The PDK used here is ASAP7 with modified .lib files: the timing, capacitance and power values were changed, while the .lef, .gds and wire RC files are unchanged. All results below are for the modified .lib, and differ from what the original PDK gives.

===== config.mk =====
export PLATFORM = asap7
export DESIGN_NAME = mar_mdr_ctrl
export DESIGN_NICKNAME = d
export VERILOG_FILES = /design/src/rtl/mar_mdr_ctrl.sv
export SDC_FILE = /design/constraint.sdc
export NUM_CORES = 1
export LEC_CHECK = 0
export ABC_CLOCK_PERIOD_IN_PS = 219
export BUFFER_PORTS_ARGS = -buffer_cell BUFx4_ASAP7_75t_R
export CELL_PAD_IN_SITES_DETAIL_PLACEMENT = 1
export CELL_PAD_IN_SITES_GLOBAL_PLACEMENT = 2
export CORE_MARGIN = 1
export CORE_UTILIZATION = 27
export CORNER = TC
export DETAILED_ROUTE_END_ITERATION = 10
export PLACE_DENSITY = 0.82
export SKIP_CTS_REPAIR_TIMING = 1
export SLEW_MARGIN = 0
export SYNTH_ARGS = -nofsm -noshare
export SYNTH_HDL_FRONTEND = slang
export SYNTH_SLANG_ARGS = --single-unit
export TC_NLDM_LIB_FILES = /design/modified/asap7sc7p5t_AO_RVT_TT_nldm_211120.lib /design/modified/asap7sc7p5t_INVBUF_RVT_TT_nldm_220122.lib /design/modified/asap7sc7p5t_OA_RVT_TT_nldm_211120.lib /design/modified/asap7sc7p5t_SIMPLE_RVT_TT_nldm_211120.lib /design/modified/asap7sc7p5t_SEQ_RVT_TT_nldm_220123.lib

===== constraint.sdc =====
# times in ps, capacitances in fF
create_clock -name clk -period 219 [get_ports clk]
set_clock_uncertainty 20 [all_clocks]
set_input_delay 54.75 -clock clk [delete_from_list [all_inputs] [get_ports clk]]
set_output_delay 54.75 -clock clk [all_outputs]
set_load 1 [all_outputs]

===== src/rtl/mar_mdr_ctrl.sv =====
// MAR/MDR memory-access controller: latches an address (and store data) on
// ld_mar, holds a memory request until mem_ready or a timeout, and reports
// completion with single-cycle done/err pulses.
module mar_mdr_ctrl #(
    parameter int unsigned TIMEOUT = 16
) (
    input  logic        clk,
    input  logic        rst,
    input  logic        ld_mar,
    input  logic [15:0] mar_in,
    input  logic        rw,
    input  logic [15:0] wdata,
    output logic        mem_req,
    output logic        mem_we,
    output logic [15:0] mem_addr,
    output logic [15:0] mem_wdata,
    input  logic        mem_ready,
    input  logic [15:0] mem_rdata,
    output logic [15:0] mdr,
    output logic        busy,
    output logic        done,
    output logic        err
);

    typedef enum logic {
        IDLE   = 1'b0,
        ACCESS = 1'b1
    } state_t;

    // Counter value on the last ACCESS cycle allowed without mem_ready.
    localparam logic [7:0] LAST_CNT = 8'(TIMEOUT - 1);

    state_t      state_q, state_d;
    logic [15:0] mar_q, mar_d;
    logic [15:0] mdr_q, mdr_d;
    logic        rw_q, rw_d;
    logic [7:0]  cnt_q, cnt_d;
    logic        done_q, done_d;
    logic        err_q, err_d;

    // Next-state logic: access start, completion, timeout.
    always_comb begin
        state_d = state_q;
        mar_d   = mar_q;
        mdr_d   = mdr_q;
        rw_d    = rw_q;
        cnt_d   = cnt_q;
        done_d  = 1'b0;
        err_d   = 1'b0;
        case (state_q)
            IDLE: begin
                if (ld_mar) begin
                    mar_d   = mar_in;
                    rw_d    = rw;
                    if (rw) begin
                        mdr_d = wdata;
                    end
                    cnt_d   = '0;
                    state_d = ACCESS;
                end
            end
            ACCESS: begin
                if (mem_ready) begin
                    if (!rw_q) begin
                        mdr_d = mem_rdata;
                    end
                    done_d  = 1'b1;
                    state_d = IDLE;
                end else if (cnt_q == LAST_CNT) begin
                    if (!rw_q) begin
                        mdr_d = '1;
                    end
                    err_d   = 1'b1;
                    state_d = IDLE;
                end else if (cnt_q != 8'hFF) begin
                    cnt_d = cnt_q + 8'd1;
                end
            end
            default: state_d = IDLE;
        endcase
    end

    // State and datapath registers with synchronous reset.
    always_ff @(posedge clk) begin
        if (rst) begin
            state_q <= IDLE;
            mar_q   <= '0;
            mdr_q   <= '0;
            rw_q    <= 1'b0;
            cnt_q   <= '0;
            done_q  <= 1'b0;
            err_q   <= 1'b0;
        end else begin
            state_q <= state_d;
            mar_q   <= mar_d;
            mdr_q   <= mdr_d;
            rw_q    <= rw_d;
            cnt_q   <= cnt_d;
            done_q  <= done_d;
            err_q   <= err_d;
        end
    end

    assign mem_req   = (state_q == ACCESS);
    assign mem_we    = (state_q == ACCESS) && rw_q;
    assign mem_addr  = mar_q;
    assign mem_wdata = mdr_q;
    assign mdr       = mdr_q;
    assign busy      = (state_q != IDLE);
    assign done      = done_q;
    assign err       = err_q;

endmodule


===== asap7_excerpts/config.mk =====
# From asap7/config.mk (excerpt)
# The design's config.mk overrides what is set with ?=.
export DONT_USE_CELLS          = *x1p*_ASAP7* *xp*_ASAP7*
export DONT_USE_CELLS          += SDF* ICG*
export MIN_ROUTING_LAYER       ?= M2
export MIN_CLK_ROUTING_LAYER   ?= M4
export MAX_ROUTING_LAYER       ?= M7

===== asap7_excerpts/tech.lef =====
# From asap7/lef/asap7_tech_1x_201209.lef (excerpt)
LAYER M2
  TYPE ROUTING ;
  DIRECTION HORIZONTAL ;
  WIDTH 0.018 ;
  PITCH 0.045 0.036 ;
END M2
LAYER M3
  TYPE ROUTING ;
  DIRECTION VERTICAL ;
  PITCH 0.036 ;
  WIDTH 0.018 ;
END M3
LAYER M4
  TYPE ROUTING ;
  DIRECTION HORIZONTAL ;
  PITCH 0.048 ;
  WIDTH 0.024 ;
END M4
LAYER M5
  TYPE ROUTING ;
  DIRECTION VERTICAL ;
  PITCH 0.048 ;
  WIDTH 0.024 ;
END M5
LAYER M6
  TYPE ROUTING ;
  DIRECTION HORIZONTAL ;
  PITCH 0.064 ;
  WIDTH 0.032 ;
END M6
LAYER M7
  TYPE ROUTING ;
  DIRECTION VERTICAL ;
  PITCH 0.064 ;
  WIDTH 0.032 ;
  TYPE ROUTING ;
  DIRECTION VERTICAL ;
END M7
# From asap7/lef/asap7sc7p5t_28_R_1x_220121a.lef (excerpt)
SITE asap7sc7p5t
  CLASS CORE ;
  SIZE 0.054 BY 0.270 ;
END asap7sc7p5t

===== asap7_excerpts/setRC.tcl =====
# From asap7/setRC.tcl (excerpt)
# kohm/um and fF/um, for estimates until the routed wires are extracted.
set_layer_rc -layer M2 -resistance 4.62311E-02 -capacitance 1.84542E-01
set_layer_rc -layer M3 -resistance 3.63251E-02 -capacitance 1.53955E-01
set_layer_rc -layer M4 -resistance 2.03083E-02 -capacitance 1.89434E-01
set_layer_rc -layer M5 -resistance 1.93005E-02 -capacitance 1.71593E-01
set_layer_rc -layer M6 -resistance 1.18619E-02 -capacitance 1.76146E-01
set_layer_rc -layer M7 -resistance 1.25311E-02 -capacitance 1.47030E-01
set_wire_rc -signal -resistance 3.23151E-02 -capacitance 1.73323E-01
set_wire_rc -clock -resistance 5.13971E-02 -capacitance 1.44549E-01

===== asap7_excerpts/modified/cells.lib =====
/* modified .lib: these are not the original PDK's values */
/* Excerpt of the modified library that the flow read. It holds, for a selection of cell families,
   the type with the most total area after synthesis of the first run. It also covers part of the
   worst setup path after layout of the first run. Delay tables are given for some arcs of that
   path, cut to the rows and columns near its slews and loads. Further tables are examples, with
   their first few index points only. Units and nominal conditions, the same in each file, are given
   once. Everything else is left out. */
/* /design/modified/asap7sc7p5t_AO_RVT_TT_nldm_211120.lib (modified) */
library (asap7sc7p5t_AO_RVT_TT_nldm_211120) {
  delay_model : table_lookup;
  capacitive_load_unit (1,ff);
  leakage_power_unit : "1pW";
  time_unit : "1ps";
  voltage_unit : "1V";
  nom_voltage : 0.7;
  lu_table_template (delay_template_7x7_x1) {
    variable_1 : input_net_transition;
    variable_2 : total_output_net_capacitance;
  }
  cell (AO21x1_ASAP7_75t_R) {
    area : 0.08748;
    leakage_power () {
      value : 158.946;
    }
    pin (Y) {
      direction : output;
      function : "(A1 * A2) + (B)";
      timing () {
        related_pin : "A1";
        timing_sense : positive_unate;
        timing_type : combinational;
        cell_rise (delay_template_7x7_x1) {
          index_1 ("5, 10, 20");
          index_2 ("0.72, 1.44");
          values ( \
            "11.7799, 14.092", \
            "12.5627, 14.8737", \
            "14.0005, 16.3139" \
          );
        }
      }
    }
    pin (A1) {
      direction : input;
      capacitance : 0.556025;
    }
    pin (A2) {
      direction : input;
      capacitance : 0.57002;
    }
    pin (B) {
      direction : input;
      capacitance : 0.570737;
    }
  }
}
/* /design/modified/asap7sc7p5t_INVBUF_RVT_TT_nldm_220122.lib (modified) */
library (asap7sc7p5t_INVBUF_RVT_TT_nldm_211120) {
  lu_table_template (delay_template_7x7_x1) {
    variable_1 : input_net_transition;
    variable_2 : total_output_net_capacitance;
  }
  power_lut_template (power_template_7x7_x1) {
    variable_1 : input_transition_time;
    variable_2 : total_output_net_capacitance;
  }
  cell (BUFx2_ASAP7_75t_R) {
    area : 0.0729;
    leakage_power () {
      value : 103.684;
    }
    pin (Y) {
      direction : output;
      function : "A";
      internal_power () {
        related_pin : "A";
        rise_power (power_template_7x7_x1) {
          index_1 ("5, 10");
          index_2 ("1.44, 2.88");
          values ( \
            "0.1512, 0.15843", \
            "0.148029, 0.154659" \
          );
        }
      }
    }
    pin (A) {
      direction : input;
      capacitance : 0.443452;
    }
  }
  cell (BUFx3_ASAP7_75t_R) {
    area : 0.08748;
    pin (Y) {
      direction : output;
      function : "A";
      timing () {
        related_pin : "A";
        timing_sense : positive_unate;
        timing_type : combinational;
        cell_rise (delay_template_7x7_x1) {
          index_1 ("10, 20, 40");
          index_2 ("1.44, 2.88");
          values ( \
            "14.884, 16.9677", \
            "17.7474, 19.8104", \
            "22.2956, 24.42" \
          );
        }
      }
    }
    pin (A) {
      direction : input;
      capacitance : 0.52256;
    }
  }
  cell (BUFx6f_ASAP7_75t_R) {
    area : 0.1458;
    pin (Y) {
      direction : output;
      function : "A";
      timing () {
        related_pin : "A";
        timing_sense : positive_unate;
        timing_type : combinational;
        cell_rise (delay_template_7x7_x1) {
          index_1 ("10, 20, 40");
          index_2 ("2.88, 5.76, 11.52");
          values ( \
            "14.2853, 16.3877, 20.0926", \
            "17.1612, 19.255, 22.9446", \
            "21.498, 23.6559, 27.386" \
          );
        }
      }
    }
    pin (A) {
      direction : input;
      capacitance : 0.998382;
    }
  }
  cell (INVx1_ASAP7_75t_R) {
    area : 0.04374;
    leakage_power () {
      value : 68.0412;
    }
    pin (Y) {
      direction : output;
      function : "!A";
      timing () {
        related_pin : "A";
        timing_sense : negative_unate;
        timing_type : combinational;
        cell_rise (delay_template_7x7_x1) {
          index_1 ("5, 10, 20");
          index_2 ("0.72, 1.44, 2.88");
          values ( \
            "6.69994, 9.54601, 15.1082", \
            "8.43838, 11.2674, 16.7935", \
            "11.2454, 14.8105, 20.5297" \
          );
        }
      }
    }
    pin (A) {
      direction : input;
      capacitance : 0.471145;
    }
  }
}
/* /design/modified/asap7sc7p5t_OA_RVT_TT_nldm_211120.lib (modified) */
library (asap7sc7p5t_OA_RVT_TT_nldm_211120) {
  lu_table_template (delay_template_7x7_x1) {
    variable_1 : input_net_transition;
    variable_2 : total_output_net_capacitance;
  }
  power_lut_template (power_template_7x7_x1) {
    variable_1 : input_transition_time;
    variable_2 : total_output_net_capacitance;
  }
  cell (OA211x2_ASAP7_75t_R) {
    area : 0.11664;
    leakage_power () {
      value : 166.368;
    }
    pin (Y) {
      direction : output;
      function : "(A1 * B * C) + (A2 * B * C)";
      timing () {
        related_pin : "A1";
        timing_sense : positive_unate;
        timing_type : combinational;
        cell_rise (delay_template_7x7_x1) {
          index_1 ("5, 10, 20");
          index_2 ("1.44, 2.88, 5.76");
          values ( \
            "20.8394, 24.1558, 29.693", \
            "21.9555, 25.2762, 30.8068", \
            "24.4073, 27.7159, 33.2302" \
          );
        }
      }
      internal_power () {
        related_pin : "C";
        when : "(!A1 * A2 * B)";
        rise_power (power_template_7x7_x1) {
          index_1 ("5, 10, 20");
          index_2 ("1.44, 2.88");
          values ( \
            "0.124067, 0.128142", \
            "0.122767, 0.126934", \
            "0.121842, 0.125689" \
          );
        }
      }
    }
    pin (A1) {
      direction : input;
      capacitance : 0.434402;
    }
    pin (A2) {
      direction : input;
      capacitance : 0.460048;
    }
    pin (B) {
      direction : input;
      capacitance : 0.350493;
    }
    pin (C) {
      direction : input;
      capacitance : 0.359964;
    }
  }
}
/* /design/modified/asap7sc7p5t_SIMPLE_RVT_TT_nldm_211120.lib (modified) */
library (asap7sc7p5t_SIMPLE_RVT_TT_nldm_211120) {
  lu_table_template (delay_template_7x7_x1) {
    variable_1 : input_net_transition;
    variable_2 : total_output_net_capacitance;
  }
  cell (AND2x2_ASAP7_75t_R) {
    area : 0.08748;
    leakage_power () {
      value : 136.305;
    }
    pin (Y) {
      direction : output;
      function : "(A * B)";
      timing () {
        related_pin : "A";
        timing_sense : positive_unate;
        timing_type : combinational;
        cell_rise (delay_template_7x7_x1) {
          index_1 ("5, 10");
          index_2 ("1.44, 2.88");
          values ( \
            "19.6216, 23.2398", \
            "20.8447, 24.452" \
          );
        }
      }
    }
    pin (A) {
      direction : input;
      capacitance : 0.478493;
    }
    pin (B) {
      direction : input;
      capacitance : 0.521059;
    }
  }
  cell (NAND2x1_ASAP7_75t_R) {
    area : 0.08748;
    leakage_power () {
      value : 81.1996;
    }
    pin (Y) {
      direction : output;
      function : "(!A) + (!B)";
      timing () {
        related_pin : "A";
        timing_sense : negative_unate;
        timing_type : combinational;
        cell_rise (delay_template_7x7_x1) {
          index_1 ("5, 10");
          index_2 ("0.72, 1.44, 2.88");
          values ( \
            "6.01872, 7.73795, 11.0912", \
            "7.01365, 8.78932, 12.1314" \
          );
        }
      }
    }
    pin (A) {
      direction : input;
      capacitance : 0.782245;
    }
    pin (B) {
      direction : input;
      capacitance : 0.782361;
    }
  }
  cell (NOR2x2_ASAP7_75t_R) {
    area : 0.1458;
    pin (Y) {
      direction : output;
      function : "(!A * !B)";
      timing () {
        related_pin : "B";
        timing_sense : negative_unate;
        timing_type : combinational;
        cell_fall (delay_template_7x7_x1) {
          index_1 ("5, 10, 20");
          index_2 ("1.44, 2.88, 5.76");
          values ( \
            "6.36596, 8.41403, 12.4544", \
            "7.70622, 9.76886, 13.8603", \
            "9.91519, 12.5538, 16.8139" \
          );
        }
      }
    }
    pin (A) {
      direction : input;
      capacitance : 2.16248;
    }
    pin (B) {
      direction : input;
      capacitance : 2.29693;
    }
  }
  cell (NOR3x1_ASAP7_75t_R) {
    area : 0.16038;
    leakage_power () {
      value : 65.5802;
    }
    pin (Y) {
      direction : output;
      function : "(!A * !B * !C)";
    }
    pin (A) {
      direction : input;
      capacitance : 1.47374;
    }
    pin (B) {
      direction : input;
      capacitance : 1.4316;
    }
    pin (C) {
      direction : input;
      capacitance : 1.38342;
    }
  }
  cell (OR2x2_ASAP7_75t_R) {
    area : 0.08748;
    leakage_power () {
      value : 138.171;
    }
    pin (Y) {
      direction : output;
      function : "(A) + (B)";
      timing () {
        related_pin : "A";
        timing_sense : positive_unate;
        timing_type : combinational;
        cell_rise (delay_template_7x7_x1) {
          index_1 ("5, 10, 20");
          index_2 ("1.44, 2.88");
          values ( \
            "17.9425, 21.2142", \
            "19.6533, 22.9404", \
            "22.9188, 26.1636" \
          );
        }
      }
    }
    pin (A) {
      direction : input;
      capacitance : 0.476314;
    }
    pin (B) {
      direction : input;
      capacitance : 0.489518;
    }
  }
}
/* /design/modified/asap7sc7p5t_SEQ_RVT_TT_nldm_220123.lib (modified) */
library (asap7sc7p5t_SEQ_RVT_TT_nldm_220123) {
  lu_table_template (delay_template_7x7) {
    variable_1 : input_net_transition;
    variable_2 : total_output_net_capacitance;
  }
  power_lut_template (passive_power_template_7x1) {
    variable_1 : input_transition_time;
  }
  cell (DFFHQNx1_ASAP7_75t_R) {
    area : 0.2916;
    leakage_power () {
      value : 232.034;
    }
    pin (QN) {
      direction : output;
      function : "IQN";
      timing () {
        related_pin : "CLK";
        timing_sense : non_unate;
        timing_type : rising_edge;
        cell_rise (delay_template_7x7) {
          index_1 ("20, 40");
          index_2 ("1.44, 2.88");
          values ( \
            "58.4519, 66.6272", \
            "64.017, 72.1982" \
          );
        }
      }
    }
    pin (CLK) {
      direction : input;
      capacitance : 0.479483;
      internal_power () {
        when : "(!D * !QN)";
        fall_power (passive_power_template_7x1) {
          index_1 ("5, 10");
          values ( \
            "0.591052, 0.587517" \
          );
        }
      }
    }
    pin (D) {
      direction : input;
      capacitance : 0.56441;
    }
    ff (IQN,IQNN) {
      clocked_on : "CLK";
      next_state : "!D";
    }
  }
}

The following results are with the modified .lib, not the original.
# Cells and area after synthesis of the first run, for the excerpt's cell types

Instances and area:

| library cell     | count | total area (um^2) |
|---|---|---|
| DFFHQNx1         | 44    | 12.830 |
| BUFx2            | 54    | 3.937 |
| OA211x2          | 33    | 3.849 |
| INVx1            | 46    | 2.012 |
| OR2x2            | 20    | 1.750 |
| AO21x1           | 17    | 1.487 |
| BUFx3            | 10    | 0.875 |
| NOR3x1           | 3     | 0.481 |
| BUFx6f           | 3     | 0.437 |
| NAND2x1          | 5     | 0.437 |
| AND2x2           | 3     | 0.262 |
| other types (18) | 51    | 6.751 |
| total            | 289   | 35.109 |

# Slew, load and delay along the final worst setup path of the first run

Extracted parasitics: loads include the wires, and delays are computed at the effective capacitance, not at the whole load.

Path type: reg-to-output
Clock arrival at the launching flip-flop: 49.3 ps

Arc by arc:

| library cell | pins      | edge in and out | wire delay to the input (ps) | input slew (ps) | fanout | output load (fF) | arc delay (ps) |
|---|---|---|---|---|---|---|---|
| DFFHQNx1     | CLK -> QN | rise -> rise    | 0.0                          | 24.1            | 2      | 1.75             | 61.3 |
| BUFx3        | A -> Y    | rise -> rise    | 0.1                          | 28.4            | 3      | 2.62             | 21.3 |
| BUFx6f       | A -> Y    | rise -> rise    | 0.1                          | 10.9            | 2      | 3.04             | 14.6 |
| NOR2x2       | B -> Y    | rise -> fall    | 0.3                          | 7.8             | 1      | 1.08             | 6.6 |
| BUFx6f       | A -> Y    | fall -> fall    | 0.1                          | 14.4            | 1      | 1.39             | 15.7 |

Arrival time: 169.6 ps
Required time: 144.2 ps
Slack: -25.3 ps

The following results are with the modified .lib, not the original.
==> summary.md, run 1 <==
| Metric | Value |
|---|---|
| Post-DP Area | `45.75 µm²` |
| Worst reg2reg setup slack | `-17 ps` |
| H-tree Lvls | `2` |
| Final WS setup | `-25.32 ps` |
| Xor/xnor share of the synthesized area | `0` |
| Final core utilization | `0.4033` |
| Slew margin rel. | `0.8238` |
| Critical path endpoint | `mem_we` |
| Commonest cells post-synth | `BUFx2, INVx1, DFFHQNx1, OA211x2, OR2x2` |
| Internal power | `0.4376 mW` |
| Critical path's slowest cell | `DFFHQNx1` |
| Vias in the first global route | `2750` |
| Maximum number of pins on one net before global-route repair | `26` |
| Fin. Hold Viols | `0` |
| Max Clk Rate | `4093 MHz` |
| Die area | `179.6 µm²` |
| Post-Syn Instances | `289` |
| R2R depth | `7` |
| DRT Pass-1 Iters | `4` |
| Unique masters post-synth | `29` |
| Most common cell in the netlist | `BUFx2` |
| Worst Path Max Fanout | `3` |
| Post-route ant nets | `0` |
| Total gr overflow | `0` |
| PortBufs | `105` |
| Routed vias | `2881` |
| Most used cell, CP | `BUFx6f` |
| Num CTS Buffers | `5` |
| Critical R2R Capture | `mdr[15]` |
| Violated checks | `setup timing` |
| Sequential share of power | `0.461` |
| Routed wl M4 | `104 µm` |
| Routed M2 length | `373 µm` |
| Slew Limit Fails | `0` |
| CP arrival | `170 ps` |
| Clk slew on worst S/H paths | `24 ps` |
| Worst Tran Pin Value | `56.38 ps` |
| Longest Clk Path Bufs | `2` |
| Unrepaired setup endpoints after global routing | `yes` |
| Fin crit period | `244.3 ps` |
| Nature of the critical path endpoint | `output pin` |
| Clock tree from TritonCTS | `built` |
| Mean post-synth cell area | `0.1215 µm²` |
| 1st-iter DRT viols | `66` |
| Die Ht | `13.40 µm` |
| Post-synthesis register bit count | `44` |
| VDD IR-drop max | `2905 µV` |
| Clock share of power | `0.247` |
| Clock Sinks | `44` |
| Pre-CTS setup slack | `-12.25 ps` |
| Synth Cell Area | `35.11 µm²` |
| Simple-gate share of the synthesized area | `0.1341` |
| Total wire length | `947 µm` |
| Total power | `0.5938 mW` |
| Final setup viols | `27` |
| Combinational share of power | `0.292` |
| Post-Syn Nets | `342` |
| RR Startpoint | `busy` |
| Ports | `106` |
| Required @ worst endpoint | `144 ps` |
| Crit path launch type | `flop` |
| Reg area | `12.83 µm²` |
| Area delta synth->final | `44.18%` |
| Worst hold path class | `in -> reg` |
| Via/cell ratio | `6.091` |
| Hold_ws | `13.55 ps` |
| # placed instances | `438` |
| Total GRT Usage | `0.05976` |
| Register area share after synthesis | `0.3654` |
| Net Sw Power | `0.1562 mW` |
| Combinational family with the most area after synthesis | `compound AO/OA/AOI/OAI gates` |
| Warnings, synthesis | `1` |
| Die Span X | `13.40 µm` |
| Fin Setup TNS | `-351.5 ps` |
| Final Cell Area | `50.62 µm²` |
| Post-synth top area share | `0.3654` |
| Worst-skew pair later-pin latency | `49 ps` |
| Wire per inst | `2.002 µm` |
| Number of fillers in the final layout | `785` |
| Async SR Flop Fraction | `0` |
| Top_reg_cell synth | `DFFHQNx1` |
| GP Congestion | `0.5656` |
| Status | `finished with violations` |
| Ratio of cells with drive above 1 in the final layout | `0.6803` |
| Initial cell density of the core | `0.2797` |
| Final period utilization | `1.116` |
| CP cell instances | `BUFx3 > BUFx6f > NOR2x2 > BUFx6f` |
| Row count | `41` |
| DRC | `0` |
| Root Buffer | `BUFx4` |
| DP HPWL | `672.3 µm` |
| Pwr/cell area | `11730 nW/µm²` |
| Switch share | `0.2631` |
| CP Depth | `4` |
| LEAKAGE | `47.26 nW` |
| Detail Route M3 WL | `432 µm` |
| First-pass GRT wire length | `1368 µm` |
| Critical path class | `reg -> out` |
| Worst stage delay on the critical path | `61 ps` |
| Complex-gate fraction of the synthesized area | `0.2936` |
| Buffers and inverters on the worst path | `3` |
| Ant diodes | `0` |
| Finished Layout Cells | `473` |
| Maxcap violations | `0` |
| Synth area leaders | `DFFHQNx1, BUFx2, OA211x2` |
| Cell accounting for the most synthesized area | `DFFHQNx1` |
| Critical path launch point | `busy` |
| Core ar. | `125.5 µm²` |
| CP top delay family | `flip-flops` |
| Final nets | `443` |
| Multi-input logic area | `15.88 µm²` |
| Adder-Cell Fraction of Synth Area | `0` |
==> sequential cells by signal (all words and copies together), names as in the netlist <==
register,cells
mdr,16
mem_addr,16
done,1
busy,1
cnt_q,8
rw_q,1
err,1
==> worst reg2reg max path, delay by kind of cell, from the launching register on <==
family                 cells  stage delay (ps)
AND/OR/NAND/NOR            1               25
flip-flops                 1               60
buffers and inverters      3               61
AO/OA/AOI/OAI              3               65
==> layout by cell type, fill, tap and decap left out, types with 2 or more instances in the layout <==
master,n
BUFx4,99
DFFHQNx1,44
BUFx3,40
INVx1,33
OA211x2,33
OR2x2,20
AO21x1,17
OA22x2,15
BUFx6f,15
INVx2,14
BUFx4f,8
AO32x1,4
NAND2x1,3
AND3x1,3
AOI211x1,3
AND2x2,3
AO221x1,3
OR3x1,3
NOR3x1,2
AND4x1,2
AO31x2,2
NAND2x2,2
OR2x4,2
OR4x1,2
AOI221x1,2
NOR3x2,2
NOR2x1,2
AO221x2,2
BUFx2,2
==> cell families (layout without fill, tap and decap cells) <==
family	count (synthesis)	after routing
flip-flops	44	44
AND/OR/NAND/NOR	49	50
AO/OA/AOI/OAI	83	84
buffers and inverters	113	213
==> power groups by stage <==
stage,Sequential (mW),Combinational [mW],Clock [mW]
floorplan,0.282,0.104,0
global placement,0.283,0.153,0
detailed placement,0.283,0.155,0
CTS,0.273,0.156,0.149
global route,0.275,0.183,0.156
finish,0.274,0.173,0.147
==> how the worst min path moves through the flow <==
stage / endpoint / startpoint / cells after the start / slack (ps)
after global routing: rw_q / rw / 2 / 12
after CTS: rw_q / rw / 2 / 12
after detailed placement: mdr[2] / mdr[2] / 1 / 33
after global placement: mdr[2] / mdr[2] / 1 / 33
final: rw_q / rw / 2 / 14
after floorplan: mdr[2] / mdr[2] / 1 / 31
==> per-layer routing <==
layer  share of wire  track usage  up-vias
M1                 -            -     1137
M2              0.39       0.1341     1500
M3              0.46       0.1104      205
M4              0.11      0.03076       39
M5             0.039      0.01863        0
M6                 0            0        0
M7                 0            0        -
==> final cells by class <==
type	instances	share of cell area
Timing Repair Buffer	159	0.3232
Multi-Input combinational cell	134	0.3137
Sequential cell	44	0.2535
Tap cell	82	0.04723
Inverter	46	0.04378
Clock buffer	6	0.01642
Clock inverter	2	0.002304
Note: power is estimated with default switching activity, not from simulation.
==> inputs of run 2 (changes only) <==
--- a/config.mk
+++ b/config.mk
@@ -5,12 +5,13 @@
 export SDC_FILE = /design/constraint.sdc
 export NUM_CORES = 1
 export LEC_CHECK = 0
+export ABC_AREA = 1
 export ABC_CLOCK_PERIOD_IN_PS = 219
 export BUFFER_PORTS_ARGS = -buffer_cell BUFx4_ASAP7_75t_R
 export CELL_PAD_IN_SITES_DETAIL_PLACEMENT = 1
 export CELL_PAD_IN_SITES_GLOBAL_PLACEMENT = 2
 export CORE_MARGIN = 1
-export CORE_UTILIZATION = 27
+export CORE_UTILIZATION = 28
 export CORNER = TC
 export DETAILED_ROUTE_END_ITERATION = 10
 export PLACE_DENSITY = 0.82
@@ -20,3 +21,4 @@
 export SYNTH_HDL_FRONTEND = slang
 export SYNTH_SLANG_ARGS = --single-unit
 export TC_NLDM_LIB_FILES = /design/modified/asap7sc7p5t_AO_RVT_TT_nldm_211120.lib /design/modified/asap7sc7p5t_INVBUF_RVT_TT_nldm_220122.lib /design/modified/asap7sc7p5t_OA_RVT_TT_nldm_211120.lib /design/modified/asap7sc7p5t_SIMPLE_RVT_TT_nldm_211120.lib /design/modified/asap7sc7p5t_SEQ_RVT_TT_nldm_220123.lib
+export TNS_END_PERCENT = 20
The following results are with the modified .lib, not the original.
==> run 2 against run 1 <==
  * The run still ends with setup timing unresolved
  * Die area rose by 2.6%
  * Sequential power shrank 1%
  * Cell count grew 1.9%
  * Combinational power down 6%
  * Clock-buffer cell count unchanged
  * Synthesized cell count up 2.4%
  * Register-to-register slack gained 14 ps
  * Area after synthesis grew 6.9%
  * Non-clock buffer count is 32 lower
  * Global-route usage decreased by 0.23 points
  * Worst hold slack worse by 9.6 ps
==> summary.md, run 2 <==
| Metric | Value |
|---|---|
| Status | `finished with violations` |
| Violated checks | `setup timing` |
| Most common cell after layout, fill and taps aside | `BUFx4` |
| Wire per inst | `1.770 µm` |
| Commonest non-fill, non-tap cells in the layout | `BUFx4, DFFHQNx1, NAND2x1, INVx1, OA21x2` |
| H-tree Lvls | `2` |
| Unique masters post-synth | `25` |
| Pwr/cell area | `11260 nW/µm²` |
| Fin crit period | `226.3 ps` |
| Post-Syn Nets | `349` |
| Crit path launch type | `flop` |
| Final WS setup | `-7.324 ps` |
| Critical path's slowest cell | `DFFHQNx1` |
| Synth area leaders | `DFFHQNx1, NAND3x1, NAND2x1` |
| Critical path endpoint | `mem_we` |
| Final Cell Area | `51.25 µm²` |
| RR Startpoint | `busy` |
| Worst-skew pair later-pin latency | `49 ps` |
| Ports | `106` |
| Via/cell ratio | `5.749` |
| Critical path class | `reg -> out` |
| Vias in the first global route | `2863` |
| Async SR Flop Fraction | `0` |
| Maximum number of pins on one net before global-route repair | `26` |
| Die area | `184.4 µm²` |
| Worst hold path class | `in -> reg` |
| Final nets | `450` |
| Root Buffer | `BUFx4` |
| Clock Sinks | `44` |
| Row count | `42` |
| Initial cell density of the core | `0.2878` |
| Worst stage delay on the critical path | `57 ps` |
| Warnings, synthesis | `1` |
| DP HPWL | `661.3 µm` |
| VDD IR-drop max | `2869 µV` |
| Cell accounting for the most synthesized area | `DFFHQNx1` |
| Unrepaired setup endpoints after global routing | `yes` |
| Worst Path Max Fanout | `6` |
| Most common cell in the netlist | `INVx1` |
| Core ar. | `130.4 µm²` |
| Worst reg2reg setup slack | `-2 ps` |
| Clock tree from TritonCTS | `built` |
| Nature of the critical path endpoint | `output pin` |
| Critical R2R Capture | `mdr[10]` |
| Slew Limit Fails | `0` |
| Final period utilization | `1.033` |
| Routed vias | `2771` |
| 1st-iter DRT viols | `20` |
| Maxcap violations | `0` |
| Final setup viols | `20` |
| Register area share after synthesis | `0.3417` |
| First-pass GRT wire length | `1358 µm` |
| CP arrival | `152 ps` |
| Mean post-synth cell area | `0.1268 µm²` |
| DRC | `0` |
| DRT Pass-1 Iters | `2` |
| LEAKAGE | `45.33 nW` |
| PortBufs | `105` |
| GP Congestion | `0.5554` |
| Post-DP Area | `48.84 µm²` |
| Pre-CTS setup slack | `5.750 ps` |
| Synth Cell Area | `37.54 µm²` |
| Ant diodes | `0` |
| Fin. Hold Viols | `0` |
| Total wire length | `853 µm` |
| Post-route ant nets | `0` |
| Longest Clk Path Bufs | `2` |
| Worst Tran Pin Value | `67.81 ps` |
| CP cell instances | `BUFx6f > NOR2x2 > BUFx6f` |
| Commonest cells post-synth | `INVx1, DFFHQNx1, NAND2x1, OA21x2, AOI21x1` |
| Total gr overflow | `0` |
| Post-synth top area share | `0.3417` |
| Die Span X | `13.58 µm` |
| Num CTS Buffers | `5` |
| Clk slew on worst S/H paths | `24 ps` |
| Post-Syn Instances | `296` |
| Total GRT Usage | `0.05749` |
| Post-synthesis register bit count | `44` |
| Ratio of cells with drive above 1 in the final layout | `0.5276` |
| Slew margin rel. | `0.7881` |
| R2R depth | `9` |
| Area delta synth->final | `36.50%` |
| Required @ worst endpoint | `144 ps` |
| Top_reg_cell synth | `DFFHQNx1` |
| Die Ht | `13.58 µm` |
| Most used cell, CP | `BUFx6f` |
| Critical path launch point | `busy` |
| Max Clk Rate | `4418 MHz` |
==> run 2: changes by cell type in the layout (fill, tap and decap cells not counted), sizes merged, moves of 24 or more <==
cell,delta
NAND2,+43
OA211,-33
BUF,-32
OA21,+32
AOI21,+28
NAND3,+24
==> run 2: worst max-delay path, delay by kind of cell (launching register included) <==
kind / cells / cell delay, ps
DFF: 1 / 57
and+or+nand+nor: 1 / 9
buffers and inverters: 2 / 37
==> run 2: logic make-up (layout without fill, tap and decap cells) <==
kind of cell | count (synthesis) | after routing | synth area share
buffers and inverters | 87 | 188 | 0.1511
AOI/OAI and AO/OA | 83 | 83 | 0.2586
and+or+nand+nor | 82 | 83 | 0.2485
DFF | 44 | 44 | 0.3417
==> run 2: how the worst min path moves through the flow <==
stage / startpoint / endpoint / slack (ps) / cells after the start
after floorplan: rw / rw_q / 36 / 2
after global placement: mdr[8] / mdr[8] / 40 / 3
after detailed placement: mdr[12] / mdr[12] / 40 / 3
after CTS: rw / rw_q / 2 / 3
after global routing: rw / rw_q / 2 / 3
final: rw / rw_q / 4 / 3
==> run 2: per-stage QoR <==
| step | std cells | setup TNS, ps | total power [mW] | hold WS, ps | utilization |
|---|---|---|---|---|---|
| 2_1_floorplan | 296 | 0 | 0.3811 | 36.00 | - |
| 3_3_place_gp | 465 | 0 | 0.4341 | 39.90 | 0.3745 |
| 3_5_place_dp | 465 | 0 | 0.4353 | 40.39 | 0.3745 |
| 4_1_cts | 473 | -84.99 | 0.5744 | 2.213 | 0.3817 |
| 5_1_grt | 482 | -204.9 | 0.5977 | 2.065 | 0.3929 |
| 6_report | 482 | -39.14 | 0.5769 | 3.977 | 0.3929 |
==> run 2: metal layers <==
layer,GRT usage,up-vias,wire [µm]
M1,-,1129,-
M2,0.1268,1467,353
M3,0.1063,137,369
M4,0.02878,38,93
M5,0.02067,0,37
M6,0,0,0
M7,0,-,0
==> run 2: layout make-up <==
| cell class | instances | area, µm² |
|---|---|---|
| Fill cell | 796 | 79.18 |
| Clock buffer | 6 | 0.8311 |
| Multi-Input combinational cell | 166 | 19.25 |
| Inverter | 53 | 2.683 |
| Timing Repair Buffer | 127 | 13.09 |
| Clock inverter | 2 | 0.1166 |
| Sequential cell | 44 | 12.83 |
| Tap cell | 84 | 2.449 |
==> run 2: power breakdown <==
group          internal [mW]  switching [mW]
combinational         0.0864          0.0761
clock                 0.0650          0.0791
sequential             0.265         0.00478
total                  0.417           0.160
==> inputs of run 3 (changes only) <==
--- a/config.mk
+++ b/config.mk
@@ -11,10 +11,11 @@
 export CELL_PAD_IN_SITES_DETAIL_PLACEMENT = 1
 export CELL_PAD_IN_SITES_GLOBAL_PLACEMENT = 2
 export CORE_MARGIN = 1
-export CORE_UTILIZATION = 28
+export CORE_UTILIZATION = 29
 export CORNER = TC
+export CTS_BUF_LIST = BUFx2_ASAP7_75t_R BUFx4_ASAP7_75t_R BUFx8_ASAP7_75t_R
 export DETAILED_ROUTE_END_ITERATION = 10
-export PLACE_DENSITY = 0.82
+export PLACE_DENSITY = 0.84
 export SKIP_CTS_REPAIR_TIMING = 1
 export SLEW_MARGIN = 0
 export SYNTH_ARGS = -nofsm -noshare
The following results are with the modified .lib, not the original.
==> run 3 against run 2 <==
  * The flow still finishes with violations (setup timing)
  * Core utilization rose by 1.2 points
  * Via count down 3.5%
  * Cell area down 0.74%
  * Global-route usage rose by 0.078 points
  * Register-to-register slack better by 9 ps
  * Sequential share of layout area increased by 0.19 points
  * Die area decreased by 2.9%
  * Combinational power about the same
  * Worst setup slack worse by 2.7 ps
  * Critical endpoint is now busy
  * Largest cell class unchanged
==> summary.md, run 3 (same netlist as run 2, synthesis figures left out) <==
| Metric | Value |
|---|---|
| Pre-CTS setup slack | `10.66 ps` |
| Row count | `41` |
| Routed vias | `2674` |
| Most common cell after layout, fill and taps aside | `BUFx4` |
| PortBufs | `105` |
| # placed instances | `466` |
| Final Cell Area | `50.87 µm²` |
| Ant diodes | `0` |
| Final setup viols | `3` |
| Hold_ws | `4.076 ps` |
| Num CTS Buffers | `5` |
| Total power | `0.5495 mW` |
| Clk slew on worst S/H paths | `22 ps` |
| Final WS setup | `-10.07 ps` |
| Ratio of cells with drive above 1 in the final layout | `0.5325` |
| Vias in the first global route | `2833` |
| Clock tree from TritonCTS | `built` |
| Root Buffer | `BUFx4` |
| Critical path class | `reg -> out` |
| Worst hold path class | `in -> reg` |
| Die area | `179.0 µm²` |
| Maxcap violations | `0` |
| Fin crit period | `229.1 ps` |
| Nature of the critical path endpoint | `output pin` |
| H-tree Lvls | `2` |
| Area delta synth->final | `35.49%` |
| 1st-iter DRT viols | `29` |
| Post-DP Area | `49.05 µm²` |
| Die Ht | `13.38 µm` |
| Crit path launch type | `flop` |
| VDD IR-drop max | `2538 µV` |
| CP arrival | `154 ps` |
| Final nets | `452` |
| Total gr overflow | `0` |
| Violated checks | `setup timing` |
| Die Span X | `13.38 µm` |
| DRC | `0` |
| Final core utilization | `0.4052` |
| Finished Layout Cells | `482` |
| Via/cell ratio | `5.548` |
| Fin. Hold Viols | `0` |
| Ports | `106` |
| Routed wl M4 | `79 µm` |
| Status | `finished with violations` |
| DR top layer | `M5` |
| Fin Setup TNS | `-28.42 ps` |
| DRT Pass-1 Iters | `3` |
| Number of fillers in the final layout | `783` |
| Worst-skew pair later-pin latency | `48 ps` |
| Required @ worst endpoint | `144 ps` |
| Unrepaired setup endpoints after global routing | `yes` |
| LEAKAGE | `45.07 nW` |
| First-pass GRT wire length | `1352 µm` |
| Pwr/cell area | `10800 nW/µm²` |
| Final period utilization | `1.046` |
| Slew Limit Fails | `0` |
| Total wire length | `842 µm` |
| Routed M2 length | `364 µm` |
| Initial cell density of the core | `0.2991` |
| DP HPWL | `669.8 µm` |
| Clock Sinks | `44` |
| Maximum number of pins on one net before global-route repair | `26` |
| Detail Route M3 WL | `367 µm` |
| Post-route ant nets | `0` |
| Wire per inst | `1.747 µm` |
| Worst Path Max Fanout | `5` |
| Slew margin rel. | `0.8006` |
| Longest Clk Path Bufs | `2` |
| Total GRT Usage | `0.05826` |
| Commonest non-fill, non-tap cells in the layout | `BUFx4, DFFHQNx1, NAND2x1, INVx1, OA21x2` |
| Core ar. | `125.5 µm²` |
| Max Clk Rate | `4366 MHz` |
| Worst Tran Pin Value | `63.80 ps` |
| GP Congestion | `0.5665` |
run 3: routing by layer:
| layer | vias to the layer above | track usage |
|---|---|---|
| M4 | 41 | 0.02541 |
| M3 | 127 | 0.1070 |
| M7 | - | 0 |
| M2 | 1374 | 0.1357 |
| M1 | 1132 | - |
| M6 | 0 | 0 |
| M5 | 0 | 0.01840 |
run 3: final timing paths:
path / from / to / slack (ps) / cells past startpoint
min reg2reg: mdr[14] / mdr[14] / 37 / 3
min: rw / rw_q / 4 / 3
max reg2reg: busy / cnt_q[5] / 6 / 9
max: busy / busy / -10 / 3
run 3: critical path: stages, from the launching register on:
cell	delay (ps)
DFFHQNx1	59
BUFx3	23
INVx5	9
BUFx6f	14
run 3: where the power goes:
part	internal, mW	leakage, nW	switching [mW]	total [mW]
clock network	0.0399	0.726	0.0786	0.118
logic	0.0857	34.4	0.0747	0.160
registers	0.265	9.95	0.00509	0.271
run 3: area by class of cell:
cell class,instances,area [µm²],share of cell area
Clock buffer,5,0.5103,0.01003
Timing Repair Buffer,130,13.22,0.2600
Sequential cell,44,12.83,0.2522
Tap cell,82,2.391,0.04700
Clock inverter,3,0.2041,0.004013
Inverter,53,2.668,0.05245
Multi-Input combinational cell,165,19.04,0.3743
